### config.mk
export PLATFORM = ihp-sg13g2
export DESIGN_NAME = tempo_controller
export DESIGN_NICKNAME = d
export VERILOG_FILES = /design/src/rtl/tempo_controller.sv
export SDC_FILE = /design/constraint.sdc
export NUM_CORES = 1
export LEC_CHECK = 0
export BUFFER_PORTS_ARGS = -buffer_cell sg13g2_buf_4
export CAP_MARGIN = 25
export CORE_UTILIZATION = 49
export CTS_BUF_LIST = sg13g2_buf_4 sg13g2_buf_8
export DETAILED_ROUTE_END_ITERATION = 7
export PLACE_DENSITY = 0.77
export SLEW_MARGIN = 20
export SYNTH_ARGS = -nofsm -noshare
export SYNTH_HDL_FRONTEND = slang
export SYNTH_SLANG_ARGS = --single-unit
### constraint.sdc
create_clock -name clk -period 5.4 [get_ports clk]
set_clock_uncertainty 0.1 [all_clocks]
set_input_delay 1.08 -clock clk [delete_from_list [all_inputs] [get_ports clk]]
set_output_delay 1.08 -clock clk [all_outputs]
set_load 0.01 [all_outputs]
### src/rtl/tempo_controller.sv
// tempo_controller: front-panel BPM setpoint from debounced inc/dec buttons.
// Tap steps once, holding auto-repeats, pressing both buttons restores the
// default tempo. Output is clamped to [BPM_MIN, BPM_MAX].
// Optional feature macro: TEMPO_ACCEL_EN (accelerated repeat steps).
//
// state  | meaning
// IDLE   | no button held; a single press steps once and enters HOLD
// HOLD   | button held, waiting HOLD_CYCLES for the first auto-repeat
// REPEAT | auto-repeating every REPEAT_CYCLES
// CHORD  | both buttons were pressed; wait for both to be released
module tempo_controller #(
  parameter int BPM_MIN       = 40,
  parameter int BPM_MAX       = 240,
  parameter int BPM_DEFAULT   = 120,
  parameter int HOLD_CYCLES   = 50_000_000,
  parameter int REPEAT_CYCLES = 10_000_000,
  parameter int FAST_AFTER    = 8,
  parameter int FAST_STEP     = 10
) (
  input  logic       clk,
  input  logic       reset,
  input  logic       btn_inc,
  input  logic       btn_dec,
  output logic [7:0] bpm,
  output logic       bpm_changed,
  output logic       at_min,
  output logic       at_max
);

  localparam logic [1:0] IDLE   = 2'd0;
  localparam logic [1:0] HOLD   = 2'd1;
  localparam logic [1:0] REPEAT = 2'd2;
  localparam logic [1:0] CHORD  = 2'd3;

  localparam int CNT_MAX = (HOLD_CYCLES > REPEAT_CYCLES) ? HOLD_CYCLES : REPEAT_CYCLES;
  localparam int CNT_W   = $clog2(CNT_MAX + 1);
  localparam logic [CNT_W-1:0] HOLD_TC   = CNT_W'(HOLD_CYCLES - 1);
  localparam logic [CNT_W-1:0] REPEAT_TC = CNT_W'(REPEAT_CYCLES - 1);

  localparam logic [8:0] MIN9 = 9'(BPM_MIN);
  localparam logic [8:0] MAX9 = 9'(BPM_MAX);
  localparam logic [8:0] DEF9 = 9'(BPM_DEFAULT);

  logic [1:0]       state, state_nxt;
  logic [CNT_W-1:0] cnt, cnt_nxt;
  logic             dir, dir_nxt;      // 1 = increment
  logic             do_step, load_default;
  logic [8:0]       step_size;
  logic [8:0]       bpm_ext, sum, bpm_new;
  logic             dir_btn, opp_btn;

`ifdef TEMPO_ACCEL_EN
  localparam int RPT_W = $clog2(FAST_AFTER + 2);
  localparam logic [RPT_W-1:0] FAST_N = RPT_W'(FAST_AFTER);
  logic [RPT_W-1:0] rpt_cnt, rpt_nxt;
`endif

  assign dir_btn = dir ? btn_inc : btn_dec;
  assign opp_btn = dir ? btn_dec : btn_inc;

  // Next-state, step request and step size
  always_comb begin
    state_nxt    = state;
    cnt_nxt      = cnt;
    dir_nxt      = dir;
    do_step      = 1'b0;
    load_default = 1'b0;
    step_size    = 9'd1;
`ifdef TEMPO_ACCEL_EN
    rpt_nxt      = rpt_cnt;
`endif
    case (state)
      IDLE: begin
        cnt_nxt = '0;
`ifdef TEMPO_ACCEL_EN
        rpt_nxt = '0;
`endif
        if (btn_inc && btn_dec) begin
          load_default = 1'b1;
          state_nxt    = CHORD;
        end else if (btn_inc) begin
          do_step   = 1'b1;
          dir_nxt   = 1'b1;
          state_nxt = HOLD;
        end else if (btn_dec) begin
          do_step   = 1'b1;
          dir_nxt   = 1'b0;
          state_nxt = HOLD;
        end
      end
      HOLD, REPEAT: begin
        // The opposite button wins over release and timer expiry.
        if (opp_btn) begin
          load_default = 1'b1;
          cnt_nxt      = '0;
          state_nxt    = CHORD;
        end else if (!dir_btn) begin
          cnt_nxt   = '0;
          state_nxt = IDLE;
        end else if (cnt == ((state == HOLD) ? HOLD_TC : REPEAT_TC)) begin
          do_step   = 1'b1;
          cnt_nxt   = '0;
          state_nxt = REPEAT;
`ifdef TEMPO_ACCEL_EN
          if (state == HOLD) begin
            rpt_nxt = RPT_W'(1);
          end else begin
            if (rpt_cnt >= FAST_N) step_size = 9'(FAST_STEP);
            if (rpt_cnt < FAST_N) rpt_nxt = rpt_cnt + RPT_W'(1);
          end
`endif
        end else begin
          cnt_nxt = cnt + CNT_W'(1);
        end
      end
      default: begin
        cnt_nxt = '0;
        if (!btn_inc && !btn_dec) state_nxt = IDLE;
      end
    endcase
  end

  // Clamped 9-bit arithmetic for the candidate setpoint
  always_comb begin
    bpm_ext = {1'b0, bpm};
    sum     = bpm_ext + step_size;
    bpm_new = bpm_ext;
    if (load_default) begin
      bpm_new = DEF9;
    end else if (do_step) begin
      if (dir_nxt) bpm_new = (sum > MAX9) ? MAX9 : sum;
      else         bpm_new = (bpm_ext >= MIN9 + step_size) ? bpm_ext - step_size : MIN9;
    end
  end

  // State, timer and registered outputs
  always_ff @(posedge clk) begin
    if (reset) begin
      state       <= IDLE;
      cnt         <= '0;
      dir         <= 1'b0;
      bpm         <= DEF9[7:0];
      bpm_changed <= 1'b0;
      at_min      <= (BPM_DEFAULT == BPM_MIN);
      at_max      <= (BPM_DEFAULT == BPM_MAX);
    end else begin
      state       <= state_nxt;
      cnt         <= cnt_nxt;
      dir         <= dir_nxt;
      bpm         <= bpm_new[7:0];
      bpm_changed <= (bpm_new[7:0] != bpm);
      at_min      <= (bpm_new == MIN9);
      at_max      <= (bpm_new == MAX9);
    end
  end

`ifdef TEMPO_ACCEL_EN
  // Repeat-step count, saturating at FAST_AFTER
  always_ff @(posedge clk) begin
    if (reset) rpt_cnt <= '0;
    else       rpt_cnt <= rpt_nxt;
  end
`endif

endmodule
* After elaboration in Yosys (flattened, before gate mapping)
Index checks and enable logic that the tools add are counted.
** Storage, ports and cells
- Bits in registers :: 40
- Word-level logic and storage cells :: 61
** Operators by class
- Add/subtract/negate cells :: 3
- Order comparisons :: 2
- Equality and inequality tests :: 8
- Mux-type cells :: 30
- Bitwise gates (word level) :: 2
- Reduce and logical (&&, ||, !) cells :: 9
** Operators with widths (number)
- two-way mux 9 bit :: 5
- adder 26 x 1 -> 26 bit, second input constant :: 1
- equality test 26 bit :: 1
- two-way mux 26 bit :: 1
- two-way mux 1 bit :: 14
- two-way mux 2 bit :: 7
- adder 8 x 1 -> 9 bit, second input constant :: 1
- equality test 9 x 6 -> 1 bit, second input constant :: 1
- equality test 9 x 8 -> 1 bit, second input constant :: 1
- > comparator 9 x 8 -> 1 bit, second input constant :: 1
- subtractor 8 x 1 -> 9 bit, second input constant :: 1
- >= comparator 8 x 6 -> 1 bit, second input constant :: 1
- != test 4 bit, second input constant :: 2
- != test 8 bit :: 1
- OR reduction 5 bit :: 1
- case mux 1 bit (2 select lines) :: 2
- case mux 2 bit (2 select lines) :: 1
- AND reduction 3 bit :: 1
- nonzero test 3 bit :: 1
- equality test 2 x 1 -> 1 bit, second input constant :: 1
- equality test 2 bit, second input constant :: 1
- logical AND 1 bit :: 2
- zero test 1 bit :: 2
- zero test 2 bit :: 1
- other kinds (2) :: 3

* Logic depth before layout (Yosys ltp)
Gate-level depths: netlist of run 1.
- Word-level depth :: 10
- Gate-level depth with buffers :: 9
- Mapped depth without buffers :: 7

* Worst setup path before layout of run 1
No wires, ideal clock.
- Path type :: input-to-reg
- From :: input btn_inc
- To :: register at_min
- Library setup time :: 0.121 ns
- Data arrival time :: 2.319 ns
- Setup slack :: 2.861 ns
- Stages on the path :: 8
- Buffers on the path :: 2
- Path through :: or3_1 -> a221oi_1 -> buf_8 -> buf_8 -> a221oi_1 -> a221oi_1 -> and4_1 -> and4_1
** On the way
- Word-level cells in the longest chain between the ends :: 7
- Elaborated cells on any way between the ends :: 18
** RTL lines
- start: declaration :: RTL line 22 : input logic btn_inc,
- two-way mux 1 bit (tied with other cells) :: RTL line 58 : assign dir_btn = dir ? btn_inc : btn_dec;
- two-way mux 1 bit, on equally long branches :: RTL line 97, 78
- two-way mux 1 bit, on equally long branches :: RTL line 93, 72
- case mux 1 bit (2 select lines) or two-way mux 9 bit (tied branches) :: RTL line 72, 131
- two-way mux 9 bit :: RTL line 130 : end else if (do_step) begin
- two-way mux 9 bit (*) :: RTL line 128 : if (load_default) begin
- equality test 9 x 6 -> 1 bit (*) :: RTL line 152 : at_min <= (bpm_new == MIN9);
- end signal: assignment :: RTL line 144 : at_min <= (BPM_DEFAULT == BPM_MIN);
- end signal: assignment :: RTL line 152
- end: declaration :: RTL line 26 : output logic at_min,
Every way passes the cells marked *; elsewhere a longest branch is shown, timed or not.
A chain may end at the register's enable or synchronous reset.

* Worst setup path after layout of run 1
- From :: input btn_inc
- To :: register at_max
** On the way
- Word-level cells in the longest chain between the ends :: 7
- Elaborated cells on any way between the ends :: 18
** RTL lines
- two-way mux 1 bit (tied with other cells) :: RTL line 58
- two-way mux 1 bit, on equally long branches :: RTL line 97, 78
- two-way mux 1 bit, on equally long branches :: RTL line 93, 72
- case mux 1 bit (2 select lines) or two-way mux 9 bit (tied branches) :: RTL line 72, 131
- two-way mux 9 bit :: RTL line 130
- two-way mux 9 bit (*) :: RTL line 128
- equality test 9 x 8 -> 1 bit (*) :: RTL line 153 : at_max <= (bpm_new == MAX9);
- end signal: assignment :: RTL line 145 : at_max <= (BPM_DEFAULT == BPM_MAX);
- end signal: assignment :: RTL line 153
- end: declaration :: RTL line 27 : output logic at_max
Marks and branches as above.

==> results of run 1 <==
-- cells in the mapped netlist, drive strengths merged (6+ instances only) --
cell	n	share of area
mux2	6	0.022
inv	7	0.0078
nor3	9	0.017
nor2	44	0.068
nand2	27	0.040
xor2	18	0.053
nand3	10	0.019
and2	16	0.030
a21oi	15	0.028
buf	15	0.031
o21ai	17	0.032
a221oi	13	0.039
dfrbpq	40	0.40
nand4	13	0.029
nor4	9	0.025
and3	6	0.016
nand2b	13	0.024
xnor2	8	0.024
and4	8	0.024
-- metrics by stage --
| stage | setup WS (ns) | total power [uW] | hold WS [ns] | utilization | cells |
|---|---|---|---|---|---|
| 4_1_cts | 2.69 | 641 | 0.214 | 0.560 | 386 |
| 2_1_floorplan | 2.86 | 490 | 0.181 | - | 362 |
| 5_1_grt | 2.53 | 666 | 0.245 | 0.560 | 386 |
| 3_5_place_dp | 2.45 | 514 | 0.202 | 0.546 | 377 |
| 3_3_place_gp | 2.50 | 512 | 0.193 | 0.546 | 377 |
| 6_report | 2.64 | 638 | 0.214 | 0.560 | 386 |
-- state kept, by name, indices dropped and copies added, names as in the netlist --
register / cells
at_max: 1
at_min: 1
bpm: 8
bpm_changed: 1
cnt: 26
dir: 1
state: 2
-- worst max-delay path: cells and delay by family --
kind	cells	cell delay, ns
AND/OR/NAND/NOR	5	0.76
AO/OA/AOI/OAI	2	0.25
buffers and inverters	4	0.66
-- cell families (layout without fill, tap and decap cells) --
kind of cell,after synthesis,in the layout,share of synthesized area
flip-flops,40,40,0.401
AND/OR/NAND/NOR,175,175,0.336
XOR/XNOR,26,26,0.0773
multiplexers,7,7,0.0301
AO/OA/AOI/OAI,52,52,0.115
other,1,40,0.00149
buffers and inverters,22,46,0.0386
-- where the power goes --
part           total, uW  internal (uW)  switching, uW
combinational        101           41.8           58.8
sequential           411            406           5.57
clock                127           61.0           65.3
-- cells in the final DEF (no fill, tap or decap), drive strengths merged --
cell type,count
xnor2,8
a221oi,13
nand3b,3
a21o,4
dfrbpq,40
or3,4
nand2b,13
nor4,9
or2,5
tiehi,40
nand2,27
mux2,6
and2,16
a22oi,3
nor3,9
nor2,44
mux4,1
and4,8
or4,3
nand3,10
a21oi,15
buf,39
nor2b,5
nand4,13
xor2,18
o21ai,17
and3,6
inv,7
-- layout make-up --
class                           count  area, sq um
Fill cell                         580         4300
Inverter                            7         38.1
Tie cell                           40          290
Timing Repair Buffer               30          319
Sequential cell                    40         1960
Multi-Input combinational cell    260         2730
Clock buffer                        9          131
-- final timing paths --
path                                             from                 to
worst max register to register  state[0]$_SDFFE_PP0P_  at_max$_SDFF_PP0_
worst max-delay path                          btn_inc  at_max$_SDFF_PP0_
worst min-delay path                cnt[0]$_SDFF_PP0_  cnt[0]$_SDFF_PP0_
worst min register to register      cnt[0]$_SDFF_PP0_  cnt[0]$_SDFF_PP0_
-- per-layer routing --
metal,vias up,wire length [microns]
Metal1,1271,-
Metal2,1100,4710
Metal3,84,3430
Metal4,0,510
Metal5,-,0
==> impl_metrics.tcl, run 1 <==
set metrics [dict create \
    cp-end-kind "flop" \
    slowest_stage "buf_1" \
    synth_ff_type "dfrbpq_1" \
    antenna_cells 0 \
    drc_errors 0 \
    p_leak_uw 0.282 \
    seq_area_frac_synth 0.401 \
    grt-busiest-layer "Metal2" \
    ys_ff_latch 40 \
    status "finished clean" \
    cts_sinks 40 \
    ff2ff_setup_slack_ns 3.29 \
    path_cells "buf_4, or3_1, a221oi_1, buf_1, buf_1, buf_1, or3_1, and3_1, a221oi_1, nor4_1, and4_1" \
    cp.required_ns 5.41 \
    drive_above_1_share 0.0777 \
    critPathKind "in -> reg" \
    cts_max_path_buffers 2 \
    slew_violations 0 \
    drv_fanout 0 \
    routedWlPerCell_microns 22.4 \
    grtUsagemetal2 0.185 \
    grt_pass1_wl_microns 14300 \
    nWellTaps 0 \
    vias 2455 \
    cap_violations 0 \
    period_needed_ns 2.76 \
    clock_latency_ns 0.23 \
    gr-usage-metal4 0.00678 \
    cts_max_level 3 \
    placed_area_sq_um 5340 \
    max_freq_ghz 0.363 \
    path_max_fanout 8 \
    viasPerCell 6.36 \
    syn_to_final_growth_pct 11.9 \
    drt_iter0_drc 160 \
    ys_types 35 \
    coreArea_sq_um 9770 \
    hold_depth 1 \
    initial_core_util 0.500 \
    hold_path_class "reg -> reg" \
    syn_inst 323 \
    boundaryPins 15 \
    ctsResizeCount 0 \
    worst_pin_slew_ns 0.424 \
    max-vdd-ir-drop_mv 2.56 \
    fin_area_sq_um 5470 \
    grt_overflow 0 \
    grt_max_degree 9 \
    grt_pass1_vias 2432 \
    grt_usage 0.0695 \
    max_stage_delay_ns 0.21 \
    start_kind "input pin" \
    root_buffer "buf_4" \
    die_area_sq_um 18200 \
    synth.cell_area_sq_um 4880 \
    max-slew-margin-rel 0.831 \
    reg2reg_depth 10 \
    firstDrtPassIters 4 \
    syn_avg_cell_area_sq_um 15.1 \
    hold_viol_final 0 \
    hpwlAfterDp_microns 6700 \
    die_y_microns 135 \
    ant_nets 0 \
    cts_setup_buffers 0 \
    timing.setup.tns_ns 0 \
    cpMostUsedCell "buf_1" \
    crit_arrival_ns 2.77 \
    wirelength_microns 8650 \
    path_clk_slew_ns 0.04 \
    io_buffers 14 \
    gp_congestion 0.436 \
    die_w_microns 135 \
    postCtsHoldBufs 0 \
    p_per_area_nw_per_um2 117 \
    yosys_warnings 1 \
    setup_viol 0 \
    fp-row-count 26 \
    rsz0062_at_grt "false" \
    cts_tree "built" \
    fin_nets 392 \
    numCtsBuffers 9 \
    fin_crit_sh 0.511 \
    antenna_found_initial 0 \
    grt_util_metal3 0.0979 \
]
No activity file was read; power rests on OpenSTA's default activity.
==> run 2, diff against run 1 <==
--- a/config.mk
+++ b/config.mk
@@ -10,7 +10,7 @@
 export CORE_UTILIZATION = 49
 export CTS_BUF_LIST = sg13g2_buf_4 sg13g2_buf_8
 export DETAILED_ROUTE_END_ITERATION = 7
-export PLACE_DENSITY = 0.77
+export PLACE_DENSITY = 0.8
 export SLEW_MARGIN = 20
 export SYNTH_ARGS = -nofsm -noshare
 export SYNTH_HDL_FRONTEND = slang
==> constraint.sdc (replaced) <==
create_clock -name clk -period 2.52 [get_ports clk]
set_clock_uncertainty 0.1 [all_clocks]
set_input_delay 0.504 -clock clk [delete_from_list [all_inputs] [get_ports clk]]
set_output_delay 0.504 -clock clk [all_outputs]
set_load 0.01 [all_outputs]
==> impl_metrics.tcl, run 2 (same netlist as run 1, synthesis figures left out) <==
set metrics [dict create \
    grt_max_degree 9 \
    cts_max_level 3 \
    metal3_length_microns 3290 \
    cp_num_buf_inv 0 \
    fin_crit_sh 0.821 \
    instances_no_fill 387 \
    postCtsHoldBufs 0 \
    setup_viol 0 \
    hpwlAfterDp_microns 6800 \
    ff2ff_setup_slack_ns 0.45 \
    antenna_cells 0 \
    reg2reg_depth 7 \
    max-vdd-ir-drop_mv 3.26 \
    p_per_area_nw_per_um2 249 \
    fp-row-count 26 \
    hp-start "cnt[0]$_SDFF_PP0_" \
    gp_congestion 0.436 \
    io_buffers 14 \
    slew_violations 0 \
    grt_overflow 0 \
    r2r_start "cnt[16]$_SDFF_PP0_" \
    critPathKind "reg -> reg" \
    drive_above_1_share 0.0775 \
    max_freq_ghz 0.483 \
    fin_nets 393 \
    path_clk_slew_ns 0.04 \
    grt_usage 0.0723 \
    hold_path_class "reg -> reg" \
    die_y_microns 135 \
    cts_sinks 40 \
    slowest_stage "o21ai_1" \
    rr_endpoint "at_min$_SDFF_PP0_" \
    rsz0062_at_grt "false" \
    timing.setup.tns_ns 0 \
    status "finished clean" \
    dp.cells 378 \
    initial_core_util 0.500 \
    root_buffer "buf_4" \
    start_kind "flop" \
    firstDrtPassIters 4 \
    largest-register "cnt" \
    boundaryPins 15 \
    wl_metal4_microns 659 \
    vias 2494 \
    cp-end-kind "flop" \
    cp_top_family "simple AND/OR/NAND/NOR gates" \
    cp-startpoint "cnt[16]$_SDFF_PP0_" \
    cts_max_path_buffers 2 \
    drv_fanout 0 \
    die_w_microns 135 \
    path_max_fanout 8 \
    largest_reg_flops 26 \
    antenna_found_initial 0 \
    final_common_cell "nor2_1" \
    die_area_sq_um 18200 \
    coreArea_sq_um 9770 \
    drc_errors 0 \
    cts_setup_buffers 0 \
    top_regs "cnt: 26 flops, bpm: 8 flops, state: 2 flops" \
    syn_to_final_growth_pct 12.1 \
    cpMostUsedCell "nor4_1" \
    hold_depth 1 \
    grt_pass1_vias 2383 \
    place_ws_ns 0.269 \
    ant_nets 0 \
    layout_common_cells "nor2_1 (41), dfrbpq_1 (40), tiehi (40), nand2_1 (27), buf_4 (23)" \
    drt_iter0_drc 206 \
    worst_pin_slew_ns 0.402 \
    routedWlPerCell_microns 22.7 \
    power_uw 1360 \
    metal2_length_microns 4810 \
    nWellTaps 0 \
    wirelength_microns 8790 \
    cap_violations 0 \
    hold_viol_final 0 \
    p_leak_uw 0.289 \
    setup_slack_ns 0.450 \
    cp.required_ns 2.52 \
    max-slew-margin-rel 0.840 \
    max_stage_delay_ns 0.34 \
    min_to "cnt[0]$_SDFF_PP0_" \
    viasPerCell 6.44 \
    ctsResizeCount 0 \
    period_needed_ns 2.07 \
    path_cells "nor4_1, nand4_1, or4_1, o21ai_1, a221oi_1, nor4_1, and4_1" \
    clock_latency_ns 0.22 \
    crit_arrival_ns 2.07 \
    numCtsBuffers 9 \
    cts_tree "built" \
    grt_pass1_wl_microns 14800 \
]
-- run 2: cell count changes in the layout (fill, tap and decap cells not counted) --
| cell | previous run | this run |
|---|---|---|
| buf_1 | 16 | 17 |
-- run 2: routing by layer --
metal / global-route usage / share of wire / up-vias
Metal1: - / - / 1272
Metal2: 0.207 / 0.55 / 1106
Metal3: 0.0933 / 0.37 / 111
Metal4: 0.00313 / 0.075 / 5
Metal5: 0 / 0.0047 / -
-- run 2: cell type report --
cell class | instances | area (sq um)
tie cells | 40 | 290
repair buffers | 31 | 327
clock buffers | 9 | 131
fillers | 549 | 4290
inverters | 7 | 38.1
multi-input cells | 260 | 2730
flip-flops and latches | 40 | 1960
-- run 2: stage by stage --
step           hold WS (ns)  cell area (sq um)  utilization
6_report              0.217               5470        0.561
5_1_grt               0.248               5470        0.561
4_1_cts               0.221               5470        0.561
3_5_place_dp          0.210               5340        0.547
3_3_place_gp          0.202               5340        0.547
2_1_floorplan         0.181               5170            -
-- run 2: how the worst max path moves through the flow --
stage                                    to  cells past startpoint
final                     at_min$_SDFF_PP0_                      7
after global routing      at_min$_SDFF_PP0_                      7
after CTS                 at_min$_SDFF_PP0_                      7
after detailed placement  at_min$_SDFF_PP0_                     10
after floorplan           at_min$_SDFF_PP0_                      8
after global placement    at_min$_SDFF_PP0_                     10
-- run 2: where the power goes --
group / internal (uW) / total [uW] / switching, uW
logic: 90.4 / 215 / 125
registers: 869 / 882 / 12.7
clock network: 131 / 266 / 135
==> run 3, diff against run 2 <==
--- a/config.mk
+++ b/config.mk
@@ -5,12 +5,13 @@
 export SDC_FILE = /design/constraint.sdc
 export NUM_CORES = 1
 export LEC_CHECK = 0
+export ABC_AREA = 1
 export BUFFER_PORTS_ARGS = -buffer_cell sg13g2_buf_4
 export CAP_MARGIN = 25
 export CORE_UTILIZATION = 49
 export CTS_BUF_LIST = sg13g2_buf_4 sg13g2_buf_8
 export DETAILED_ROUTE_END_ITERATION = 7
-export PLACE_DENSITY = 0.8
+export PLACE_DENSITY = 0.81
 export SLEW_MARGIN = 20
 export SYNTH_ARGS = -nofsm -noshare
 export SYNTH_HDL_FRONTEND = slang
==> constraint.sdc (replaced) <==
create_clock -name clk -period 1.8 [get_ports clk]
set_clock_uncertainty 0.1 [all_clocks]
set_input_delay 0.36 -clock clk [delete_from_list [all_inputs] [get_ports clk]]
set_output_delay 0.36 -clock clk [all_outputs]
set_load 0.01 [all_outputs]
==> impl_metrics.tcl, run 3 <==
set metrics [dict create \
    status "finished clean" \
    fin_crit_sh 0.977 \
    r2r_start "cnt[3]$_SDFF_PP0_" \
    max-vdd-ir-drop_mv 4.18 \
    initial_core_util 0.511 \
    drc_errors 0 \
    cp-end-kind "flop" \
    rsz0062_at_grt "true" \
    power_uw 2300 \
    synth_area_leaders "dfrbpq_1 (45%), nand2_1 (11%), nor2_1 (7.9%), nor3_1 (6.5%), inv_1 (5.9%)" \
    syn_to_final_growth_pct 22.7 \
    boundaryPins 15 \
    synth_xor_area_frac 0.0202 \
    max-slew-margin-rel 0.901 \
    muxShareOfSynthArea 0 \
    p_int_uw 1710 \
    ff2ff_setup_slack_ns 0.04 \
    top_regs "cnt: 26 flops, bpm: 8 flops, state: 2 flops" \
    yosys_warnings 1 \
    cts_max_path_buffers 2 \
    grt_overflow 0 \
    rr_endpoint "cnt[24]$_SDFF_PP0_" \
    max_freq_ghz 0.569 \
    setup_viol 0 \
    setup_slack_ns 0.0423 \
    hp-start "cnt[0]$_SDFF_PP0_" \
    gp_congestion 0.436 \
    hold_viol_final 0 \
    synth_compound_area_frac 0.0634 \
    die_w_microns 129 \
    cts_max_level 3 \
    worst_pin_slew_ns 0.249 \
    p_leak_uw 0.216 \
    period_needed_ns 1.76 \
    clkPwrFrac 0.162 \
    grt_pass1_vias 2135 \
    ys_types 24 \
    antenna_found_initial 0 \
    cp.required_ns 1.81 \
    firstDrtPassIters 4 \
    drt_iter0_drc 130 \
    path_max_fanout 5 \
    hold_path_class "reg -> reg" \
    synth_simple_gate_area_frac 0.393 \
    hold_depth 1 \
    max_stage_delay_ns 0.18 \
    crit_arrival_ns 1.77 \
    cp_num_buf_inv 3 \
    fin_nets 422 \
    root_buffer "buf_4" \
    drive_above_1_share 0.171 \
    multi_input_area_sq_um 2190 \
    grt_usage 0.0641 \
    postCtsHoldBufs 0 \
    antenna_cells 0 \
    vias 2250 \
    switchingPower_uw 592 \
    syn_avg_cell_area_sq_um 13.1 \
    cts_tree "built" \
    yosysTopAreaCell "dfrbpq_1" \
    die_y_microns 129 \
    dp.cells 403 \
    io_buffers 14 \
    syn_inst 330 \
    critPathKind "reg -> reg" \
    drv_fanout 0 \
    coreArea_sq_um 8450 \
    seq_area_frac_synth 0.454 \
    start_kind "flop" \
    cts_sinks 40 \
    switching_share 0.257 \
    clock_latency_ns 0.23 \
    path_cells "inv_1, nor3_2, nand4_1, buf_2, nor3_2, nand4_1, nor3_2, nand3_1, buf_4, nor3_2, and2_1, nor2_2, nor2_2" \
    regArea_sq_um 1970 \
    instances_no_fill 416 \
    cap_violations 0 \
    viasPerCell 5.41 \
    ant_nets 0 \
    grt_max_degree 9 \
    slew_violations 0 \
    pwr-share-comb 0.267 \
    grt_pass1_wl_microns 11900 \
    fillers 469 \
    layout_common_cells "nand2_1 (56), inv_1 (43), tiehi (40), nor2_1 (39), dfrbpq_1 (37)" \
    seqPwrFrac 0.571 \
    numCtsBuffers 9 \
    hpwlAfterDp_microns 5780 \
    synth_ff_type "dfrbpq_1" \
    fp-row-count 24 \
    cpMostUsedCell "nor3_2" \
    nWellTaps 0 \
    synth.cell_area_sq_um 4320 \
    slowest_stage "dfrbpq_1" \
    synth_comb_area_leader "simple AND/OR/NAND/NOR gates" \
    reg2reg_depth 13 \
    path_clk_slew_ns 0.04 \
    wirelength_microns 7390 \
    place_ws_ns -0.0260 \
    largest-register "cnt" \
    ys_ff_latch 40 \
    die_area_sq_um 16600 \
    cp_top_family "simple AND/OR/NAND/NOR gates" \
    min_to "cnt[0]$_SDFF_PP0_" \
    final_common_cell "nand2_1" \
    p_per_area_nw_per_um2 434 \
    synth_top_area_frac 0.454 \
    routedWlPerCell_microns 17.8 \
    final_core_util 0.627 \
    yosysMostFrequentCell "nand2_1" \
    largest_reg_flops 26 \
    synth_common_cells "nand2_1 (64), inv_1 (47), nor2_1 (47)" \
]
==> run 3: changes by cell type after synthesis, sizes merged, moves of 7 or more <==
cell / before / now
a221oi: 13 / 0
and2: 16 / 2
and4: 8 / 0
buf: 15 / 5
inv: 7 / 47
nand2: 27 / 65
nand3: 10 / 22
nand4: 13 / 5
nor3: 9 / 35
nor4: 9 / 2
xor2: 18 / 0
==> run 3: kinds of logic after synthesis <==
family | Yosys count
AOI/OAI and AO/OA | 29
and+or+nand+nor | 202
buffers and inverters | 52
DFF | 40
xor gates and xnor gates | 6
other | 1
==> run 3: power by group through the flow <==
stage	logic (uW)	clock network [uW]	registers, uW
after floorplan	381	0	1320
after detailed placement	549	0	1320
after CTS	553	386	1310
after global placement	538	0	1320
final	614	374	1310
after global routing	682	420	1320
==> run 3: worst register-to-register path: cells and delay by family (launching register included) <==
family                 cells  stage delay, ns
buffers and inverters      3            0.27
flip-flops                 1            0.18
AND/OR/NAND/NOR           10            1.09
==> run 3: how the worst max path moves through the flow <==
stage	startpoint	endpoint	slack [ns]	cells past startpoint
floorplan	cnt[0]$_SDFF_PP0_	cnt[25]$_SDFF_PP0_	0.1	11
finish	cnt[3]$_SDFF_PP0_	cnt[24]$_SDFF_PP0_	0.04	13
global placement	btn_inc	bpm_changed$_SDFF_PP0_	0.03	13
detailed placement	btn_dec	at_min$_SDFF_PP0_	-0.03	12
global route	cnt[0]$_SDFF_PP0_	cnt[24]$_SDFF_PP0_	-0.08	13
CTS	cnt[2]$_SDFF_PP0_	cnt[25]$_SDFF_PP0_	0.009	12
==> run 3: final cells by class <==
type                       instances  share of cell area
multi-input combinational        237               0.413
sequential                        40               0.371
timing repair buffer              43              0.0866
tie                               40              0.0548
inverter                          47              0.0497
clock buffer                       9              0.0247
==> run 3: timing repair <==
| action | 4_1_cts | 5_1_grt |
|---|---|---|
| setup buffers | 0 | 4 |
| endpoints found under the setup margin | 0 | 11 |
| gates resized for setup | 0 | 43 |
==> run 3: per-stage QoR <==
step / instance area [sq um] / hold slack (ns) / TNS, ns
after floorplan: 4600 / 0.158 / 0
after global placement: 4950 / 0.170 / 0
after detailed placement: 4950 / 0.174 / -0.0427
after CTS: 5080 / 0.185 / 0
after global routing: 5300 / 0.171 / -0.297
final: 5300 / 0.165 / 0
==> run 3: metal layers <==
layer	part of all wire	wire length [microns]	GRT usage
Metal2	0.58	4320	0.174
Metal4	0.023	172	0
Metal3	0.39	2900	0.0924
Metal5	0	0	0
